`src/rtl/alu_reservation_station.sv`:
```
// Reservation station in front of the scalar ALU: buffers dispatched ops, wakes
// operands from the ALU and load/store broadcast buses, issues one ready entry per cycle.
module alu_reservation_station #(
  parameter int RS_SIZE_BIT = 3,
  parameter int TYPE_BIT    = 6,
  parameter int ROB_BIT     = 4
) (
  input  logic                clk_in,
  input  logic                rst_in,
  input  logic                rdy_in,
  input  logic                flush,
  input  logic                inst_valid,
  input  logic [TYPE_BIT-1:0] inst_type,
  input  logic                inst_r1_has_dep,
  input  logic [ROB_BIT-1:0]  inst_r1_dep,
  input  logic [31:0]         inst_r1_val,
  input  logic                inst_r2_has_dep,
  input  logic [ROB_BIT-1:0]  inst_r2_dep,
  input  logic [31:0]         inst_r2_val,
  input  logic [ROB_BIT-1:0]  inst_rob_id,
  output logic                full,
  input  logic                alu_res_ready,
  input  logic [ROB_BIT-1:0]  alu_res_rob_id,
  input  logic [31:0]         alu_res_value,
  input  logic                lsb_res_ready,
  input  logic [ROB_BIT-1:0]  lsb_res_rob_id,
  input  logic [31:0]         lsb_res_value,
  output logic                alu_valid,
  output logic [TYPE_BIT-1:0] alu_type,
  output logic [31:0]         alu_r1,
  output logic [31:0]         alu_r2,
  output logic [ROB_BIT-1:0]  alu_rob_id
);

  localparam int unsigned RS_SIZE = 1 << RS_SIZE_BIT;

  logic [RS_SIZE-1:0]  busy_q, busy_d;
  logic [TYPE_BIT-1:0] type_q [RS_SIZE];
  logic [TYPE_BIT-1:0] type_d [RS_SIZE];
  logic [ROB_BIT-1:0]  rob_q  [RS_SIZE];
  logic [ROB_BIT-1:0]  rob_d  [RS_SIZE];
  logic [RS_SIZE-1:0]  h1_q, h1_d, h2_q, h2_d;
  logic [ROB_BIT-1:0]  dep1_q [RS_SIZE];
  logic [ROB_BIT-1:0]  dep1_d [RS_SIZE];
  logic [ROB_BIT-1:0]  dep2_q [RS_SIZE];
  logic [ROB_BIT-1:0]  dep2_d [RS_SIZE];
  logic [31:0]         val1_q [RS_SIZE];
  logic [31:0]         val1_d [RS_SIZE];
  logic [31:0]         val2_q [RS_SIZE];
  logic [31:0]         val2_d [RS_SIZE];

  logic                alu_valid_q, alu_valid_d;
  logic [TYPE_BIT-1:0] alu_type_q, alu_type_d;
  logic [31:0]         alu_r1_q, alu_r1_d, alu_r2_q, alu_r2_d;
  logic [ROB_BIT-1:0]  alu_rob_id_q, alu_rob_id_d;

  logic [RS_SIZE_BIT-1:0] sel, free;
  logic                   sel_found, free_found;

  function automatic logic hit(input logic rdy, input logic [ROB_BIT-1:0] bus,
                               input logic [ROB_BIT-1:0] dep);
    return rdy && (bus == dep);
  endfunction

  assign full       = &busy_q;
  assign alu_valid  = alu_valid_q;
  assign alu_type   = alu_type_q;
  assign alu_r1     = alu_r1_q;
  assign alu_r2     = alu_r2_q;
  assign alu_rob_id = alu_rob_id_q;

  always_comb begin
    busy_d = busy_q;  type_d = type_q;  rob_d = rob_q;
    h1_d = h1_q;  dep1_d = dep1_q;  val1_d = val1_q;
    h2_d = h2_q;  dep2_d = dep2_q;  val2_d = val2_q;
    alu_valid_d  = alu_valid_q;
    alu_type_d   = alu_type_q;
    alu_r1_d     = alu_r1_q;
    alu_r2_d     = alu_r2_q;
    alu_rob_id_d = alu_rob_id_q;
    sel = '0;  sel_found = 1'b0;
    free = '0; free_found = 1'b0;

    // Select and free-slot search both look only at registered state.
    for (int unsigned i = 0; i < RS_SIZE; i++) begin
      if (!sel_found && busy_q[i] && !h1_q[i] && !h2_q[i]) begin
        sel = RS_SIZE_BIT'(i);
        sel_found = 1'b1;
      end
      if (!free_found && !busy_q[i]) begin
        free = RS_SIZE_BIT'(i);
        free_found = 1'b1;
      end
    end

    if (rdy_in) begin
      if (flush) begin
        busy_d      = '0;
        alu_valid_d = 1'b0;
      end else begin
        for (int unsigned i = 0; i < RS_SIZE; i++) begin
          if (busy_q[i]) begin
            if (h1_q[i] && hit(alu_res_ready, alu_res_rob_id, dep1_q[i])) begin
              h1_d[i] = 1'b0; val1_d[i] = alu_res_value;
            end else if (h1_q[i] && hit(lsb_res_ready, lsb_res_rob_id, dep1_q[i])) begin
              h1_d[i] = 1'b0; val1_d[i] = lsb_res_value;
            end
            if (h2_q[i] && hit(alu_res_ready, alu_res_rob_id, dep2_q[i])) begin
              h2_d[i] = 1'b0; val2_d[i] = alu_res_value;
            end else if (h2_q[i] && hit(lsb_res_ready, lsb_res_rob_id, dep2_q[i])) begin
              h2_d[i] = 1'b0; val2_d[i] = lsb_res_value;
            end
          end
        end

        alu_valid_d = sel_found;
        if (sel_found) begin
          alu_type_d   = type_q[sel];
          alu_r1_d     = val1_q[sel];
          alu_r2_d     = val2_q[sel];
          alu_rob_id_d = rob_q[sel];
          busy_d[sel]  = 1'b0;
        end

        if (inst_valid && free_found) begin
          busy_d[free] = 1'b1;
          type_d[free] = inst_type;
          rob_d[free]  = inst_rob_id;
          h1_d[free] = inst_r1_has_dep; dep1_d[free] = inst_r1_dep; val1_d[free] = inst_r1_val;
          h2_d[free] = inst_r2_has_dep; dep2_d[free] = inst_r2_dep; val2_d[free] = inst_r2_val;
          if (inst_r1_has_dep && hit(alu_res_ready, alu_res_rob_id, inst_r1_dep)) begin
            h1_d[free] = 1'b0; val1_d[free] = alu_res_value;
          end else if (inst_r1_has_dep && hit(lsb_res_ready, lsb_res_rob_id, inst_r1_dep)) begin
            h1_d[free] = 1'b0; val1_d[free] = lsb_res_value;
          end
          if (inst_r2_has_dep && hit(alu_res_ready, alu_res_rob_id, inst_r2_dep)) begin
            h2_d[free] = 1'b0; val2_d[free] = alu_res_value;
          end else if (inst_r2_has_dep && hit(lsb_res_ready, lsb_res_rob_id, inst_r2_dep)) begin
            h2_d[free] = 1'b0; val2_d[free] = lsb_res_value;
          end
        end
      end
    end
  end

  always_ff @(posedge clk_in or posedge rst_in) begin
    if (rst_in) begin
      busy_q <= '0;
      h1_q   <= '0;
      h2_q   <= '0;
      for (int unsigned i = 0; i < RS_SIZE; i++) begin
        type_q[i] <= '0;  rob_q[i]  <= '0;
        dep1_q[i] <= '0;  val1_q[i] <= '0;
        dep2_q[i] <= '0;  val2_q[i] <= '0;
      end
      alu_valid_q  <= 1'b0;
      alu_type_q   <= '0;
      alu_r1_q     <= '0;
      alu_r2_q     <= '0;
      alu_rob_id_q <= '0;
    end else begin
      busy_q <= busy_d;  type_q <= type_d;  rob_q <= rob_d;
      h1_q <= h1_d;  dep1_q <= dep1_d;  val1_q <= val1_d;
      h2_q <= h2_d;  dep2_q <= dep2_d;  val2_q <= val2_d;
      alu_valid_q  <= alu_valid_d;
      alu_type_q   <= alu_type_d;
      alu_r1_q     <= alu_r1_d;
      alu_r2_q     <= alu_r2_d;
      alu_rob_id_q <= alu_rob_id_d;
    end
  end

endmodule

```
`config.mk`:
```
export PLATFORM = ihp-sg13g2
export DESIGN_NAME = alu_reservation_station
export DESIGN_NICKNAME = d
export VERILOG_FILES = /design/src/rtl/alu_reservation_station.sv
export SDC_FILE = /design/constraint.sdc
export NUM_CORES = 2
export LEC_CHECK = 0
export ABC_AREA = 1
export BUFFER_PORTS_ARGS = -buffer_cell sg13g2_buf_2
export CORE_MARGIN = 20
export CORE_UTILIZATION = 60
export CTS_BUF_LIST = sg13g2_buf_4 sg13g2_buf_8
export CTS_CLUSTER_DIAMETER = 120
export DETAILED_ROUTE_END_ITERATION = 8
export HOLD_SLACK_MARGIN = 0.15
export PLACE_DENSITY = 0.8
export SLEW_MARGIN = 20
export SYNTH_ARGS = -nofsm -noshare
export SYNTH_HDL_FRONTEND = slang
export SYNTH_SLANG_ARGS = --single-unit
```
`constraint.sdc`:
```
create_clock -name clk_in -period 17 [get_ports clk_in]
set_clock_uncertainty 0.15 [all_clocks]
set_input_delay 1.7 -clock clk_in [delete_from_list [all_inputs] [get_ports clk_in]]
set_output_delay 1.7 -clock clk_in [all_outputs]
set_load 0.01 [all_outputs]
```
==> flow_metrics.env <==
export IMPL_wl_metal2_mm=108.4
export IMPL_slowest_stage="a21oi_1"
export IMPL_fin_setup_tns_ns=0
export IMPL_path_cells="buf_2, buf_1, inv_4, buf_1, o21ai_1, nor2_1, nand3_1, a21oi_1, a21oi_1, buf_1, buf_1, buf_1, a21oi_1, a22oi_1"
export IMPL_wl_mm=283.8
export IMPL_finalCritPeriodShare=0.2761
export IMPL_cp_buffers_inverters=7
export IMPL_tap_cells=0
export IMPL_startpoint_type="primary input"
export IMPL_synth_distinct_cells=33
export IMPL_setup_violations=0
export IMPL_grt_overflow=0
export IMPL_drt_iter0_markers=6363
export IMPL_wl_per_cell_um=36.60
export IMPL_grt_max_degree=17
export IMPL_holdWs_ns=0.1439
export IMPL_cp_arrival_ns=4.83
export IMPL_drive_above_1_share=0.07276
export IMPL_seq_area_frac_synth=0.3901
export IMPL_p_leak_nw=4110
export IMPL_synth_compound_area_frac=0.2178
export IMPL_crit_required_ns=17.13
export IMPL_hold_path_class="flop to flop"
export IMPL_grtUsageTotal=0.1859
export IMPL_die_w_um=437.6
export IMPL_postCtsSetupBuffers=0
export IMPL_whs_path_depth=2
export IMPL_max_cap_violations=0
export IMPL_dp_hpwl_mm=228.9
export IMPL_first_pass_iters=5
export IMPL_start_util=0.6077
export IMPL_nNetsFinal=7915
export IMPL_synthCells=7180
export IMPL_rsz0062_at_grt="no"
export IMPL_power_density_nw_per_um2=47.88
export IMPL_crit_type="primary input to flop"
export IMPL_worst_pin_slew_ns=0.8669
export IMPL_crit_cells=14
export IMPL_areaGrowthSynthToFinish_pct=2.872
export IMPL_cts_clk_slew_worst_paths_ns=0.03
export IMPL_layout_commonest_cell="nand2_1"
export IMPL_violations="fanout limit"
export IMPL_syn_nets=7343
export IMPL_cp_max_fo=8
export IMPL_clock_latency_ns=0.41
export IMPL_clock_fmax_mhz=213.1
export IMPL_drv_fanout=1
export IMPL_antenna_left=0
export IMPL_postCtsHoldBufs=28
export IMPL_synth_comb_area_leader="simple AND/OR/NAND/NOR gates"
export IMPL_rrSetupSlack_ns=12.96
export IMPL_synth_ff_type="dfrbpq_1"
export IMPL_ys_ff_latch=755
export IMPL_synthSimpleGateAreaFrac=0.2487
export IMPL_synthXorXnorAreaFrac=0.006582
export IMPL_layout_common_cells="nand2_1, buf_1, o21ai_1, a21oi_1, dfrbpq_1"
export IMPL_ir_worst_vdd_mv=2.473
export IMPL_synth_area_um2=94840
export IMPL_clockRootBuffer="buf_8"
export IMPL_status="finished with violations"
export IMPL_insertedDiodeCount=0
export IMPL_crit_family="compound AO/OA/AOI/OAI gates"
export IMPL_h_tree_depth=4
export IMPL_via_per_inst=7.338
export IMPL_die_area_um2=191500
export IMPL_rows=104
export IMPL_cts_resized_gates=0
export IMPL_cpMostUsedCell="buf_1"
export IMPL_gp_congestion=0.6456
export IMPL_end_kind="flop"
export IMPL_cts_buffers=112
export IMPL_muxShareOfSynthArea=0.002679
export IMPL_drc_errors=0
export IMPL_first_global_vias=52170
export IMPL_metal4_length_mm=37.48
export IMPL_dieHeight_um=437.6
export IMPL_grt_pass1_wl_mm=407.3
export IMPL_io_pins=239
export IMPL_cts_tree="done"
export IMPL_post_route_min_period_ns=4.693
export IMPL_syn_area_per_cell_um2=13.21
export IMPL_slew_viol_final=0
export IMPL_cpPeakStageDelay_ns=0.60
export IMPL_coreArea_um2=156100
export IMPL_slew_headroom=0.6543
export IMPL_io_buffers=238
export IMPL_reg2reg_depth=16
export IMPL_vias=56890
export IMPL_clkSinkCount=755
export IMPL_hold_viol_final=0
export IMPL_clock_path_buffers=3
export IMPL_ys_warn_count=1
export IMPL_route_metal3_wl_mm=132.2
export IMPL_antenna_found_initial=0
[state kept, by name, indices dropped and copies added, names as in the netlist]
register,count
rob_q,32
val1_q,256
val2_q,256
type_q,48
alu_r2,32
h1_q,8
dep1_q,32
alu_type,6
alu_rob_id,4
alu_valid,1
alu_r1,32
busy_q,8
h2_q,8
dep2_q,32
[layer usage]
metal | global-route usage | vias up | share of wire
Metal5 | 0.007687 | - | 0.020
Metal4 | 0.03132 | 423 | 0.13
Metal3 | 0.3160 | 4816 | 0.47
Metal2 | 0.3974 | 25950 | 0.38
Metal1 | - | 25700 | -
[worst paths after layout]
check / from / endpoint
max: alu_res_rob_id[2] / val2_q[232]
min: alu_rob_id[1] / alu_rob_id[1]
max reg2reg: h2_q[0] / alu_r2[7]
min reg2reg: alu_rob_id[1] / alu_rob_id[1]
max in group asynchronous: rst_in / val2_q[231]
min in group asynchronous: rst_in / val1_q[219]
[metrics by stage]
stage	instance area, um2	utilization	power [W]	worst slack (ns)	std cells
2_1_floorplan	94840	-	0.003525	2.289	7180
3_3_place_gp	94430	0.6051	0.003678	12.14	7610
3_5_place_dp	94430	0.6051	0.003699	12.10	7610
4_1_cts	97560	0.6252	0.004634	12.56	7752
5_1_grt	97560	0.6252	0.004806	12.27	7752
6_report	97560	0.6252	0.004671	12.31	7752
[logic make-up (layout without fill, tap and decap cells)]
| family | after synthesis | after routing |
|---|---|---|
| XOR/XNOR | 43 | 43 |
| AO/OA/AOI/OAI | 2171 | 2171 |
| AND/OR/NAND/NOR | 2900 | 2900 |
| buffers and inverters | 1297 | 1869 |
| flip-flops | 755 | 755 |
| multiplexers | 14 | 14 |
[cell type report]
cell class                 instances  area [um2]
fill                            8420       58490
timing repair buffer            1316       10240
inverter                         439        2535
clock buffer                     113        2665
sequential                       755       36990
multi-input combinational       5128       45130
clock inverter                     1       10.89
[report_power, final]
| part | internal (W) | switching (W) |
|---|---|---|
| sequential | 0.00279 | 0.000107 |
| clock | 0.000490 | 0.000464 |
| combinational | 0.000312 | 0.000503 |
| total | 0.00359 | 0.00107 |
[worst register-to-register path: cells and delay by family, from the launching register on]
family	cells	stage delay [ns]
AOI/OAI and AO/OA	1	0.11
and+or+nand+nor	8	1.87
buffers and inverters	7	1.51
DFF	1	0.26
[synthesized netlist by cell type, types with 5 or more instances]
cell type	count	share of area
nor2_2	167	0.019
a221oi_1	28	0.0043
nor2b_1	8	0.00077
inv_4	7	0.00080
nand4_1	22	0.0025
nor3_1	21	0.0020
inv_1	403	0.023
buf_2	242	0.023
a22oi_1	420	0.048
o21ai_1	854	0.082
inv_2	24	0.0018
nand2_1	1326	0.10
nor2_1	629	0.048
mux2_1	14	0.0027
nand2b_1	114	0.011
xnor2_1	20	0.0031
buf_4	145	0.022
buf_1	325	0.025
nand3_1	469	0.045
inv_8	5	0.00096
a21o_1	16	0.0021
buf_8	142	0.035
nor4_1	20	0.0023
a21oi_1	853	0.082
xor2_1	23	0.0035
dfrbpq_1	755	0.39
nand3b_1	110	0.015
(Power assumes the default switching activity.)
